--- config.mk ---
export PLATFORM = ihp-sg13g2
export DESIGN_NAME = hazard_controller
export DESIGN_NICKNAME = d
export VERILOG_FILES = /design/src/rtl/pipeline_ctrl_pkg.sv /design/src/rtl/hazard_scoreboard.sv /design/src/rtl/hazard_controller.sv
export SDC_FILE = /design/constraint.sdc
export NUM_CORES = 1
export LEC_CHECK = 0
export BUFFER_PORTS_ARGS = -buffer_cell sg13g2_buf_2
export CAP_MARGIN = 20
export CORE_ASPECT_RATIO = 1.25
export CORE_MARGIN = 20
export CORE_UTILIZATION = 52
export DETAILED_ROUTE_END_ITERATION = 16
export PLACE_DENSITY = 0.78
export SLEW_MARGIN = 20
export SYNTH_ARGS = -nofsm -noshare
export SYNTH_HDL_FRONTEND = slang
export SYNTH_SLANG_ARGS = --single-unit
--- constraint.sdc ---
create_clock -name clk -period 1.3 [get_ports clk]
set_clock_uncertainty 0.05 [all_clocks]
set_input_delay 0.26 -clock clk [delete_from_list [all_inputs] [get_ports clk]]
set_output_delay 0.26 -clock clk [all_outputs]
set_load 0.01 [all_outputs]
--- src/rtl/pipeline_ctrl_pkg.sv ---
// Shared opcode decode, forwarding-select encoding and hazard FSM states for the
// five-stage pipeline controller.
package pipeline_ctrl_pkg;

  localparam logic [3:0] OP_NOP   = 4'b0000;
  localparam logic [3:0] OP_STORE = 4'b0001;
  localparam logic [3:0] OP_OUT   = 4'b0100;
  localparam logic [3:0] OP_LOAD  = 4'b0111;

  typedef enum logic [1:0] {
    FWD_RF = 2'b00,
    FWD_W  = 2'b01,
    FWD_M  = 2'b10
  } fwd_sel_t;

  typedef enum logic {
    StRun,
    StOutWait
  } hz_state_t;

  function automatic logic is_writer(input logic [3:0] op);
    return op inside {4'b0010, 4'b0011, 4'b0101, 4'b0110, 4'b0111, 4'b1000, 4'b1001};
  endfunction

endpackage

--- src/rtl/hazard_scoreboard.sv ---
// E/M/W instruction tracker: follows opcode and register fields down the pipe,
// honouring the same stall/flush controls as the real pipeline registers.
module hazard_scoreboard
  import pipeline_ctrl_pkg::*;
#(
  parameter int unsigned REG_ADDR_W = 4
) (
  input  logic                  clk,
  input  logic                  reset,
  input  logic                  stallE,
  input  logic                  flushE,
  input  logic                  flushM,
  input  logic [3:0]            opD,
  input  logic [REG_ADDR_W-1:0] rdD,
  input  logic [REG_ADDR_W-1:0] rs1D,
  input  logic [REG_ADDR_W-1:0] rs2D,
  output logic [3:0]            opE,
  output logic [REG_ADDR_W-1:0] rdE,
  output logic [REG_ADDR_W-1:0] rs1E,
  output logic [REG_ADDR_W-1:0] rs2E,
  output logic [3:0]            opM,
  output logic [REG_ADDR_W-1:0] rdM,
  output logic [3:0]            opW,
  output logic [REG_ADDR_W-1:0] rdW
);

  logic [3:0]            e_op_q, m_op_q, w_op_q;
  logic [REG_ADDR_W-1:0] e_rd_q, e_rs1_q, e_rs2_q, m_rd_q, w_rd_q;

  always_ff @(posedge clk or posedge reset) begin
    if (reset) begin
      e_op_q  <= OP_NOP;
      e_rd_q  <= '0;
      e_rs1_q <= '0;
      e_rs2_q <= '0;
      m_op_q  <= OP_NOP;
      m_rd_q  <= '0;
      w_op_q  <= OP_NOP;
      w_rd_q  <= '0;
    end else begin
      // A held E stage must not also advance into M, so M takes a bubble.
      if (stallE || flushM) begin
        m_op_q <= OP_NOP;
        m_rd_q <= '0;
      end else begin
        m_op_q <= e_op_q;
        m_rd_q <= e_rd_q;
      end

      if (!stallE) begin
        if (flushE) begin
          e_op_q  <= OP_NOP;
          e_rd_q  <= '0;
          e_rs1_q <= '0;
          e_rs2_q <= '0;
        end else begin
          e_op_q  <= opD;
          e_rd_q  <= rdD;
          e_rs1_q <= rs1D;
          e_rs2_q <= rs2D;
        end
      end

      w_op_q <= m_op_q;
      w_rd_q <= m_rd_q;
    end
  end

  assign opE  = e_op_q;
  assign rdE  = e_rd_q;
  assign rs1E = e_rs1_q;
  assign rs2E = e_rs2_q;
  assign opM  = m_op_q;
  assign rdM  = m_rd_q;
  assign opW  = w_op_q;
  assign rdW  = w_rd_q;

endmodule

--- src/rtl/hazard_controller.sv ---
// Pipeline sequencing controller: load-use stalls, branch flushes, E-stage
// forwarding selects and the OUT handshake hold with timeout.
module hazard_controller
  import pipeline_ctrl_pkg::*;
#(
  parameter int unsigned REG_ADDR_W  = 4,
  parameter int unsigned OUT_TIMEOUT = 255
) (
  input  logic                  clk,
  input  logic                  reset,
  input  logic [3:0]            opcodeD,
  input  logic [REG_ADDR_W-1:0] rdD,
  input  logic [REG_ADDR_W-1:0] rs1D,
  input  logic [REG_ADDR_W-1:0] rs2D,
  input  logic                  useRs1D,
  input  logic                  useRs2D,
  input  logic                  branchTakenE,
  input  logic                  outAck,
  output logic                  stallF,
  output logic                  stallD,
  output logic                  stallE,
  output logic                  flushD,
  output logic                  flushE,
  output logic                  flushM,
  output logic [1:0]            forwardAE,
  output logic [1:0]            forwardBE,
  output logic                  outValid,
  output logic                  outError
);

  localparam int unsigned CntW = $clog2(OUT_TIMEOUT + 1);

  logic [3:0]            opE, opM, opW;
  logic [REG_ADDR_W-1:0] rdE, rs1E, rs2E, rdM, rdW;

  hazard_scoreboard #(
    .REG_ADDR_W (REG_ADDR_W)
  ) u_scoreboard (
    .clk    (clk),
    .reset  (reset),
    .stallE (stallE),
    .flushE (flushE),
    .flushM (flushM),
    .opD    (opcodeD),
    .rdD    (rdD),
    .rs1D   (rs1D),
    .rs2D   (rs2D),
    .opE    (opE),
    .rdE    (rdE),
    .rs1E   (rs1E),
    .rs2E   (rs2E),
    .opM    (opM),
    .rdM    (rdM),
    .opW    (opW),
    .rdW    (rdW)
  );

  hz_state_t       state_q, state_d;
  logic [CntW-1:0] cnt_q, cnt_d;
  logic            err_q, err_d;
  logic            load_use;
  logic            timeout;

  always_ff @(posedge clk or posedge reset) begin
    if (reset) begin
      state_q <= StRun;
      cnt_q   <= '0;
      err_q   <= 1'b0;
    end else begin
      state_q <= state_d;
      cnt_q   <= cnt_d;
      err_q   <= err_d;
    end
  end

  assign load_use = (opE == OP_LOAD) &&
                    ((useRs1D && (rdE == rs1D)) || (useRs2D && (rdE == rs2D)));
  // Counter starts at 0 on the first OUT_WAIT cycle, so the last permitted cycle is TIMEOUT-1.
  assign timeout  = (cnt_q == CntW'(OUT_TIMEOUT - 1));

  always_comb begin
    state_d  = state_q;
    cnt_d    = cnt_q;
    err_d    = err_q;
    stallF   = 1'b0;
    stallD   = 1'b0;
    stallE   = 1'b0;
    flushD   = 1'b0;
    flushE   = 1'b0;
    flushM   = 1'b0;
    outValid = 1'b0;
    unique case (state_q)
      StRun: begin
        if (opE == OP_OUT) begin
          stallF  = 1'b1;
          stallD  = 1'b1;
          stallE  = 1'b1;
          flushM  = 1'b1;
          state_d = StOutWait;
          cnt_d   = '0;
        end else if (branchTakenE) begin
          flushD = 1'b1;
          flushE = 1'b1;
        end else if (load_use) begin
          stallF = 1'b1;
          stallD = 1'b1;
          flushE = 1'b1;
        end
      end
      StOutWait: begin
        outValid = 1'b1;
        if (outAck || timeout) begin
          state_d = StRun;
          if (!outAck) err_d = 1'b1;
        end else begin
          stallF = 1'b1;
          stallD = 1'b1;
          stallE = 1'b1;
          flushM = 1'b1;
          cnt_d  = cnt_q + 1'b1;
        end
      end
      default: state_d = StRun;
    endcase
  end

  function automatic fwd_sel_t fwd_sel(input logic [REG_ADDR_W-1:0] rs,
                                       input logic [3:0] op_m, input logic [REG_ADDR_W-1:0] rd_m,
                                       input logic [3:0] op_w, input logic [REG_ADDR_W-1:0] rd_w);
    // A load in M has no data yet; it is picked up from W one cycle later.
    if (is_writer(op_m) && (op_m != OP_LOAD) && (rd_m == rs)) return FWD_M;
    if (is_writer(op_w) && (rd_w == rs)) return FWD_W;
    return FWD_RF;
  endfunction

  assign forwardAE = fwd_sel(rs1E, opM, rdM, opW, rdW);
  assign forwardBE = fwd_sel(rs2E, opM, rdM, opW, rdW);
  assign outError  = err_q;

endmodule

==> results of run 1 <==
==> state kept, by name (all words and copies together) (netlist names) <==
register,cells
outError,1
cnt_q,8
u_scoreboard.rdE,4
u_scoreboard.rs2E,4
u_scoreboard.opW,4
u_scoreboard.opM,4
u_scoreboard.rdM,4
u_scoreboard.rdW,4
u_scoreboard.opE,4
u_scoreboard.rs1E,4
state_q,1
==> per-stage QoR <==
| stage | instances | hold WS (ns) | power, mW |
|---|---|---|---|
| global route | 323 | 0.151 | 5.46 |
| finish | 323 | 0.169 | 5.22 |
| global placement | 299 | 0.157 | 4.28 |
| floorplan | 234 | 0.151 | 3.85 |
| CTS | 323 | 0.163 | 5.05 |
| detailed placement | 299 | 0.158 | 4.34 |
==> how the worst max path moves through the flow <==
stage / startpoint / end / slack, ns / cells past startpoint
after floorplan: cnt_q[0] / stallF / -0.03 / 8
after global placement: rs1D[1] / flushE / -0.07 / 6
after detailed placement: rs1D[1] / stallD / -0.09 / 6
after CTS: u_scoreboard.rdE[2] / stallD / -0.14 / 6
after global routing: u_scoreboard.rdE[1] / stallD / -0.24 / 6
final: u_scoreboard.rdE[2] / stallD / -0.13 / 5
==> placed cells by master, fill, tap and decap left out, drive strengths merged, types with 6 or more instances in the layout <==
cell type  synthesis  routed
dfrbpq            42      42
nand2             11      11
and2               8       8
xnor2             20      20
o21ai             14      14
nor3              30      30
a21o              21      21
buf               13      96
nand3              6       6
nor2              13      13
a21oi             18      18
inv               10      16
==> logic make-up (layout without fill, tap and decap cells) <==
group           after synthesis  in the layout  synth area share, %
simple gates                 85             85                 19.3
compound gates               58             58                 15.3
buf+inv                      23            112                 5.24
xor+xnor                     25             25                 8.95
mux                           1              1                0.447
flops                        42             42                 50.7
==> routing by layer <==
| metal | GRT usage (%) | up-vias |
|---|---|---|
| Metal2 | 18.8 | 864 |
| Metal3 | 9.14 | 72 |
| Metal5 | 0 | - |
| Metal4 | 0 | 2 |
| Metal1 | - | 1034 |
==> critical path, stage by stage, from the launching register on <==
cell and delay [ns]:
sg13g2_dfrbpq_2 0.20, sg13g2_xor2_1 0.11, sg13g2_nor4_2 0.17, sg13g2_a22oi_1 0.15, sg13g2_o21ai_1 0.15, sg13g2_buf_2 0.12
==> what timing repair did <==
action	CTS	global route
setup buffers	8	3
setup endpoints to repair	8	30
gates resized for setup	20	29
pin swaps	5	9
==> power by group <==
part	internal [mW]	switching [mW]
combinational	0.962	0.885
sequential	2.51	0.291
clock	0.277	0.291
total	3.75	1.47
==> area by class of cell <==
type / count / share of cell area (%)
Clock buffer: 10 / 2.77
Clock inverter: 6 / 0.655
Inverter: 10 / 1.20
Multi-Input combinational cell: 169 / 37.0
Sequential cell: 42 / 42.1
Timing Repair Buffer: 86 / 16.3
==> metrics.cfg, run 1 <==
[timing]
worst_slack_ns = -0.134
rel_slew_slack_pct = 90.9
setup_viol = 5
tightestPinTransition_ns = 0.229
final.min_clock_period_ns = 1.43
clock.fmax_ghz = 0.697
rsz0062_at_grt = true
timing.final.crit_share_pct = 110
count_of_endpoints_failing_hold_in_the_final_timing_report = 0
setup_tns_ns = -0.516
fanout_violations = 0
final_max_slew_viol_count = 0

[global_routing]
first_global_vias = 1910
grt_pass1_wl_mm = 12.1
pin_count_of_the_biggest_net_entering_global_routing = 9
grt_antenna_before_repair = 0
grtUsageTotal_pct = 6.69
grt-ovfl-total = 0

[final_layout]
final.fill_count = 356
post_route_cells_drive_above_1_share_pct = 29.1
postLayoutCoreUtil_pct = 67.0
area_growth_syn_to_layout_pct = 23.0
nNetsFinal = 340
final_cell_area_sq_mm = 0.00499
diodes_inserted = 0
footprint_of_the_multi_input_gates_sq_mm = 0.00184
ff_latch_area_sq_mm = 0.00210

[job]
timing.max_cap.violations = 0

[clocking]
clock_path_buffers = 2
cts.sink_count = 42
cts_h_tree_depth = 3
cts.clk_slew.worst_paths_ns = 0.04
clock_tree_from_tritoncts = done
postCtsHoldBufs = 0
clkLatencyLatePin_ns = 0.22
ctsRootBufferMaster = sg13g2_buf_4
tritoncts.num_buffers = 9

[setup_path]
worst-r2r-setup-slack_ns = 0.06
worst_r2r_path_depth = 8
highest_fanout_seen_on_the_critical_path = 3
timing.critical_path.arrival_ns = 1.12
setup.worst_path.end_class = output port
regToRegEndpoint = u_scoreboard.rs2E[3]
worst-setup-path-type = reg -> out
critPathLaunchType = flop
worstPathRequired_ns = 0.99
timing.rr.start = u_scoreboard.rdE[1]

[detailed_routing]
drc = 0
route.top_layer_used = Metal5
routed_metal3_length_mm = 3.13
detail_route.wirelength.metal2_mm = 4.39
wl_per_cell_um = 24.5
metal4_length_um = 391
dr.first_iter.drc_count = 143
routed-via-count = 1972
dr.pass1.iters = 4
vias_per_cell = 6.11
final_antenna_net_count = 0
route.final.wire_length_mm = 7.92

[yosys]
synth.cell_area_sq_mm = 0.00406
yosysTopAreaCellShare_pct = 50.7
yosys.cell_count.top_type = sg13g2_dfrbpq_1
synth_seq_area_share_pct = 50.7
synth_fp_nets = 256
synth.lib_cells_used.distinct = 30
yosys_register_bits = 42
synthCells = 234
yosys_warnings = 1
yosys-top-cells-count = sg13g2_dfrbpq_1 (42), sg13g2_nor3_1 (30), sg13g2_a21o_1 (21)
top_reg_cell_synth = sg13g2_dfrbpq_1
mean_instance_size_in_the_synthesized_netlist_sq_um = 17.3
synth_area_leaders = sg13g2_dfrbpq_1 (51%), sg13g2_xnor2_1 (7.2%), sg13g2_nor3_1 (6.7%)
yosysTopAreaCell = sg13g2_dfrbpq_1

[floorplan]
nWellTaps = 0
num_rows = 25
core_sq_mm = 0.00744
floorplan.initialDensity_pct = 54.5
die_area_sq_mm = 0.0165
die_h_um = 139
io_pins = 34
floorplan.die.width_um = 119

[hold_path]
hold_depth = 0
worst_hold_path_type = reg -> reg
whs_endpoint = u_scoreboard.opW[0]
min-delay-start = u_scoreboard.opM[0]

[place]
placement.setup.worst_slack_ns = -0.0872
hpwl_mm = 6.01
globalplace.congestion = 0.515
port_buffers = 33
dpl-instance-area_sq_mm = 0.00457

[pwr]
power-per-cell-area_mw_per_mm2 = 1050
static_leakage_nw = 186
peakVddDrop_v = 0.0139

[status]
outcome = complete, but fails checks
failed_checks = negative setup slack

No activity file was read; power rests on OpenSTA's default activity.
==> inputs of run 2 (changes only) <==
Settings changed: RECOVER_POWER set to 25.
==> run 2 against run 1 <==
  * The flow still finishes with violations (negative setup slack)
  * Count of clock-buffer cells in the layout is the same
  * Power shrank 0.36%
  * Combinational power is essentially flat
  * Die area is the same
  * Core utilization shrank 0.37 points
  * Critical path depth grew 1
  * Fmax is essentially flat
  * Cell count is the same
  * Setup slack gained 0.0013 ns
  * Flip-flop and latch count is the same
  * Highest routed layer is now Metal4
==> metrics.cfg, run 2 (synthesis results as in run 1) <==
[status]
outcome = complete, but fails checks  ; unchanged
failed_checks = negative setup slack  ; unchanged

[detailed_routing]
detail_route.wirelength.metal2_mm = 4.26  ; was 4.39 mm
dr.first_iter.drc_count = 136  ; was 143
route.final.wire_length_mm = 7.90  ; was 7.92 mm
metal4_length_um = 441  ; was 391 um
final_antenna_net_count = 0  ; unchanged
vias_per_cell = 6.16  ; was 6.11
wl_per_cell_um = 24.5  ; about the same
drc = 0  ; unchanged
routed-via-count = 1989  ; was 1,972
routed_metal3_length_mm = 3.19  ; was 3.13 mm
dr.pass1.iters = 4  ; unchanged

[clocking]
ctsRootBufferMaster = sg13g2_buf_4  ; unchanged
cts_h_tree_depth = 3  ; unchanged
cts.clk_slew.worst_paths_ns = 0.04  ; about the same
cts.sink_count = 42  ; unchanged
tritoncts.num_buffers = 9  ; unchanged
clock_tree_from_tritoncts = done  ; unchanged
postCtsHoldBufs = 0  ; unchanged
clock_path_buffers = 2  ; unchanged
clkLatencyLatePin_ns = 0.22  ; about the same

[hold_path]
hold_depth = 0  ; unchanged
min-delay-start = u_scoreboard.opM[0]  ; unchanged
whs_endpoint = u_scoreboard.opW[0]  ; unchanged
worst_hold_path_type = reg -> reg  ; unchanged

[timing]
rel_slew_slack_pct = 90.9  ; about the same
timing.hold.ws_ns = 0.169  ; about the same
worst_slack_ns = -0.133  ; was -0.134 ns
final_max_slew_viol_count = 0  ; unchanged
tightestPinTransition_ns = 0.228  ; was 0.229 ns
fanout_violations = 0  ; unchanged
setup_tns_ns = -0.515  ; was -0.516 ns
count_of_endpoints_failing_hold_in_the_final_timing_report = 0  ; unchanged
rsz0062_at_grt = true  ; unchanged
final.min_clock_period_ns = 1.43  ; about the same
timing.final.crit_share_pct = 110  ; about the same
setup_viol = 5  ; unchanged
clock.fmax_ghz = 0.698  ; was 0.697 GHz

[place]
hpwl_mm = 6.01  ; unchanged
globalplace.congestion = 0.515  ; unchanged
port_buffers = 33  ; unchanged
placed_cells = 299  ; unchanged

[global_routing]
pin_count_of_the_biggest_net_entering_global_routing = 9  ; unchanged
grt_most_used_layer = Metal2  ; unchanged
first_global_vias = 1910  ; unchanged
grtUsageTotal_pct = 6.69  ; unchanged
gr-usage-metal3_pct = 9.14  ; unchanged
use_metal2_pct = 18.8  ; unchanged
grt-ovfl-total = 0  ; unchanged
grtUsagemetal4_pct = 0  ; unchanged
grt_pass1_wl_mm = 12.1  ; unchanged
grt_antenna_before_repair = 0  ; unchanged

[floorplan]
nWellTaps = 0  ; unchanged
floorplan.initialDensity_pct = 54.5  ; unchanged
num_rows = 25  ; unchanged
io_pins = 34  ; unchanged
floorplan.die.width_um = 119  ; unchanged
core_sq_mm = 0.00744  ; unchanged
die_area_sq_mm = 0.0165  ; unchanged
die_h_um = 139  ; unchanged

[pwr]
power_report.internal_total_mw = 3.73  ; was 3.75 mW
share_of_power_burned_in_the_clock_network_pct = 10.8  ; was 10.9%
combinationalPowerShare_pct = 35.5  ; was 35.4%
seq_power_share_pct = 53.7  ; about the same
peakVddDrop_v = 0.0139  ; about the same
switching_share_pct = 28.2  ; was 28.1%
static_leakage_nw = 186  ; about the same
power-per-cell-area_mw_per_mm2 = 1050  ; about the same
net-switching-power_mw = 1.46  ; was 1.47 mW
total_power_mw = 5.20  ; was 5.22 mW

[setup_path]
timing.critical_path.arrival_ns = 1.12  ; about the same
setup.worst_path.end_class = output port  ; unchanged
regToRegEndpoint = u_scoreboard.rs1E[3]  ; was u_scoreboard.rs2E[3]
worstPathRequired_ns = 0.99  ; about the same
worst_r2r_path_depth = 8  ; unchanged
highest_fanout_seen_on_the_critical_path = 3  ; unchanged
critPathLaunchType = flop  ; unchanged
worst-setup-path-type = reg -> out  ; unchanged
timing.rr.start = u_scoreboard.rdE[1]  ; unchanged
worst-r2r-setup-slack_ns = 0.05  ; was 0.06 ns

[final_layout]
mostFrequentLayoutCell = sg13g2_buf_1
diodes_inserted = 0  ; unchanged
biggest_register = cnt_q  ; unchanged
postLayoutCoreUtil_pct = 66.7  ; was 67.0%
layout_common_cells = sg13g2_buf_1 (41), sg13g2_buf_2 (38), sg13g2_nor3_1 (28)  ; was sg13g2_buf_1 (39), sg13g2_buf_2 (39), sg13g2_nor3_1 (28)
post_route_cells_drive_above_1_share_pct = 26.9  ; was 29.1%
area_growth_syn_to_layout_pct = 22.3  ; was 23.0%
largest_register_ff_count = 8  ; unchanged
layout.cells.non_filler = 323  ; unchanged
nNetsFinal = 340  ; unchanged

[job]
timing.max_cap.violations = 0  ; unchanged

run 2: changes by cell type in the layout (fill, tap and decap cells not counted):
cell	change
sg13g2_dfrbpq_2	-5
sg13g2_dfrbpq_1	+5
sg13g2_buf_1	+2
sg13g2_buf_2	-1
sg13g2_buf_8	-1
run 2: final cells by class:
class / count / area [sq um]
Timing Repair Buffer: 86 / 797
Clock buffer: 10 / 138
Clock inverter: 6 / 32.7
Multi-Input combinational cell: 169 / 1840
Fill cell: 363 / 2480
Sequential cell: 42 / 2090
Inverter: 10 / 59.9
run 2: worst max-delay path by stage:
stage	from	to	slack (ns)	cells after the start
after global routing	u_scoreboard.rdE[1]	stallD	-0.24	6
after CTS	u_scoreboard.rdE[2]	stallD	-0.14	6
after global placement	rs1D[1]	flushE	-0.07	6
final	u_scoreboard.rdE[1]	stallD	-0.13	6
after floorplan	cnt_q[0]	stallF	-0.03	8
after detailed placement	rs1D[1]	stallD	-0.09	6
run 2: timing repair:
item / CTS / global route
setup endpoints to repair: 8 / 30
pin swaps: 5 / 9
setup buffers: 8 / 3
endpoints found under the hold margin: 0 / 0
resized for setup: 20 / 29
cloned: 0 / 0
run 2: power groups by stage:
stage / logic (mW) / registers (mW) / clock network (mW)
6_report: 1.84 / 2.79 / 0.563
5_1_grt: 1.99 / 2.83 / 0.626
4_1_cts: 1.72 / 2.75 / 0.578
3_5_place_dp: 1.58 / 2.75 / 0
3_3_place_gp: 1.54 / 2.74 / 0
2_1_floorplan: 1.15 / 2.70 / 0
run 2: layer usage:
layer	part of all wire [%]	vias up
Metal1	-	1037
Metal2	54	877
Metal3	40	75
Metal4	5.6	0
Metal5	0	-
run 2: metrics by stage:
stage,area [sq um],setup slack [ns]
2_1_floorplan,4080,-0.0324
3_3_place_gp,4570,-0.0729
3_5_place_dp,4570,-0.0872
4_1_cts,4880,-0.141
5_1_grt,4960,-0.236
6_report,4960,-0.133
run 2: worst max-delay path: stages, from the launching register on:
cell	delay (ns)
sg13g2_dfrbpq_2	0.20
sg13g2_buf_8	0.07
sg13g2_xnor2_1	0.09
sg13g2_and4_1	0.17
sg13g2_a22oi_1	0.10
sg13g2_o21ai_1	0.15
sg13g2_buf_2	0.12
==> inputs of run 3 (changes only) <==
Settings changed: CELL_PAD_IN_SITES_DETAIL_PLACEMENT set to 1, CELL_PAD_IN_SITES_GLOBAL_PLACEMENT set to 1, CORE_UTILIZATION 52 to 42, GPL_TIMING_DRIVEN set to 0.
==> run 3 against run 2 <==
  * The flow still finishes with violations (negative setup slack)
  * Sequential power hardly changed
  * Setup slack worse by 0.25 ns
  * Core utilization is 7.8 points lower
  * Cell count is 5.6% higher
  * Non-clock buffer count is 18 higher
  * Count of clock-buffer cells in the layout stayed put
  * Hold slack worse by 0.011 ns
  * Power is 11% higher
  * Die area is 16% higher
  * Clock power is 7.5% higher
  * Critical path depth is 8 higher
  * Via count is 6.6% higher
==> metrics.cfg, run 3 (synthesis results as in run 1) <==
[status]
outcome = complete, but fails checks  ; unchanged
failed_checks = negative setup slack  ; unchanged

[detailed_routing]
metal4_length_um = 358  ; was 441 um
routed-via-count = 2121  ; was 1,989
drc = 0  ; unchanged
vias_per_cell = 6.22  ; was 6.16
dr.first_iter.drc_count = 125  ; was 136
detail_route.wirelength.metal2_mm = 5.90  ; was 4.26 mm
final_antenna_net_count = 0  ; unchanged
dr.pass1.iters = 4  ; unchanged
route.final.wire_length_mm = 10.3  ; was 7.90 mm
routed_metal3_length_mm = 4.02  ; was 3.19 mm
wl_per_cell_um = 30.2  ; was 24.5 um

[timing]
final_max_slew_viol_count = 0  ; unchanged
fanout_violations = 0  ; unchanged
rel_slew_slack_pct = 89.7  ; was 90.9%
worst_slack_ns = -0.386  ; was -0.133 ns
clock.fmax_ghz = 0.593  ; was 0.698 GHz
timing.final.crit_share_pct = 130  ; was 110%
setup_viol = 29  ; was 5
count_of_endpoints_failing_hold_in_the_final_timing_report = 0  ; unchanged
rsz0062_at_grt = true  ; unchanged
final.min_clock_period_ns = 1.69  ; was 1.43 ns
tightestPinTransition_ns = 0.259  ; was 0.228 ns

[place]
globalplace.congestion = 0.499  ; was 0.515
placed_cells = 283  ; was 299
placement.setup.worst_slack_ns = -0.631  ; was -0.0872 ns
port_buffers = 33  ; unchanged
hpwl_mm = 6.44  ; was 6.01 mm
dpl-instance-area_sq_mm = 0.00449  ; was 0.00457 sq mm

[floorplan]
floorplan.initialDensity_pct = 43.9  ; was 54.5%
num_rows = 28  ; was 25
die_h_um = 150  ; was 139 um
io_pins = 34  ; unchanged
nWellTaps = 0  ; unchanged
core_sq_mm = 0.00925  ; was 0.00744 sq mm
floorplan.die.width_um = 128  ; was 119 um
die_area_sq_mm = 0.0192  ; was 0.0165 sq mm

[global_routing]
grtUsageTotal_pct = 6.79  ; was 6.69%
grt-ovfl-total = 0  ; unchanged
grt_antenna_before_repair = 0  ; unchanged
first_global_vias = 2126  ; was 1,910
pin_count_of_the_biggest_net_entering_global_routing = 9  ; unchanged
grt_pass1_wl_mm = 14.0  ; was 12.1 mm

[pwr]
peakVddDrop_v = 0.0110  ; was 0.0139 V
power-per-cell-area_mw_per_mm2 = 1060  ; was 1050 mW/mm^2
static_leakage_nw = 241  ; was 186 nW

[setup_path]
setup.worst_path.end_class = flop  ; was output port
cpPeakStageDelay_ns = 0.19  ; was 0.20 ns
cp_slowest_cell = sg13g2_dfrbpq_2  ; unchanged
critPathLaunchType = flop  ; unchanged
timing.rr.start = cnt_q[2]  ; was u_scoreboard.rdE[1]
timing.critical_path.arrival_ns = 1.76  ; was 1.12 ns
worst-setup-path-type = reg -> reg  ; was reg -> out
worstPathRequired_ns = 1.38  ; was 0.99 ns
worstPathCellList = nand3_1 > buf_1 > buf_1 > buf_1 > buf_1 > buf_1 > buf_2 > buf_8 > nor4_2 > buf_2 > buf_8 > nor3_1 > nor3_1 > a21o_1  ; was buf_8 > xnor2_1 > and4_1 > a22oi_1 > o21ai_1 > buf_2
setup.worst_path.start = cnt_q[2]  ; was u_scoreboard.rdE[1]
cpMostUsedCell = sg13g2_buf_1
highest_fanout_seen_on_the_critical_path = 8  ; was 3

[final_layout]
mostFrequentLayoutCell = sg13g2_buf_1  ; unchanged
final.fill_count = 608  ; was 363
diodes_inserted = 0  ; unchanged
post_route_cells_drive_above_1_share_pct = 32.8  ; was 26.9%
layout_common_cells = sg13g2_buf_1 (47), sg13g2_buf_2 (40), sg13g2_nor3_1 (24)  ; was sg13g2_buf_1 (41), sg13g2_buf_2 (38), sg13g2_nor3_1 (28)
nNetsFinal = 358  ; was 340
layout.cells.non_filler = 341  ; was 323
area_growth_syn_to_layout_pct = 34.1  ; was 22.3%
largest_register_ff_count = 8  ; unchanged
final_cell_area_sq_mm = 0.00544  ; was 0.00496 sq mm
biggest_register = cnt_q  ; unchanged

[job]
timing.max_cap.violations = 0  ; unchanged

[clocking]
clock_tree_from_tritoncts = done  ; unchanged
clock_path_buffers = 2  ; unchanged
clkLatencyLatePin_ns = 0.24  ; was 0.22 ns
ctsRootBufferMaster = sg13g2_buf_4  ; unchanged
cts.clk_slew.worst_paths_ns = 0.05  ; was 0.04 ns
tritoncts.num_buffers = 9  ; unchanged
cts_h_tree_depth = 3  ; unchanged
cts.sink_count = 42  ; unchanged
postCtsHoldBufs = 0  ; unchanged

[hold_path]
worst_hold_path_type = in -> reg  ; was reg -> reg
min-delay-start = rdD[1]  ; was u_scoreboard.opM[0]

## run 3: worst max-delay path, delay by kind of cell (launching register included)
family	cells	cell delay (ns)
and+or+nand+nor	4	0.48
buffers and inverters	9	0.77
AOI/OAI and AO/OA	1	0.10
DFF	1	0.19
## run 3: final timing paths
kind                                             to  slack [ns]  cells after the start
min in group asynchronous                  cnt_q[5]        0.37                      3
max in group asynchronous       u_scoreboard.opW[0]        0.29                      5
worst max register to register  u_scoreboard.rdE[0]       -0.39                     14
worst min-delay path            u_scoreboard.rdE[1]        0.16                      2
worst min register to register  u_scoreboard.opW[0]        0.17                      0
worst max-delay path            u_scoreboard.rdE[0]       -0.39                     14
## run 3: area by class of cell
class                   count  area, sq um  area share [%]
clock buffers              10          138            2.54
plain buffers              10          165            3.04
clock inverters             6         32.7           0.600
repair buffers             94         1050            19.2
flip-flops and latches     42         2100            38.5
inverters                  10         68.9            1.27
multi-input cells         169         1890            34.8
## run 3: per-layer routing
layer	part of all wire, %	global-route usage [%]	vias up
Metal1	-	-	1064
Metal2	57	18.6	996
Metal3	39	9.59	61
Metal4	3.5	0.0993	0
Metal5	0	0	-
## run 3: power by group
| group | internal, mW | switching, mW |
|---|---|---|
| registers | 2.51 | 0.306 |
| clock network | 0.277 | 0.328 |
| logic | 1.30 | 1.06 |
## run 3: metrics by stage
step                      total power, mW  setup TNS [ns]  hold WS [ns]  utilization [%]
after global placement               4.31          -16.62         0.157             47.3
after detailed placement             4.40          -11.03         0.157             48.6
after global routing                 6.03          -10.38         0.138             58.8
final                                5.78           -6.99         0.159             58.8
after CTS                            5.39           -6.42         0.153             54.0
after floorplan                      3.85         -0.0324         0.151                -
## run 3: repair_timing
item	CTS	global route
setup buffers	15	91
pin swaps	6	34
gates resized for setup	46	55
endpoints found under the setup margin	40	41
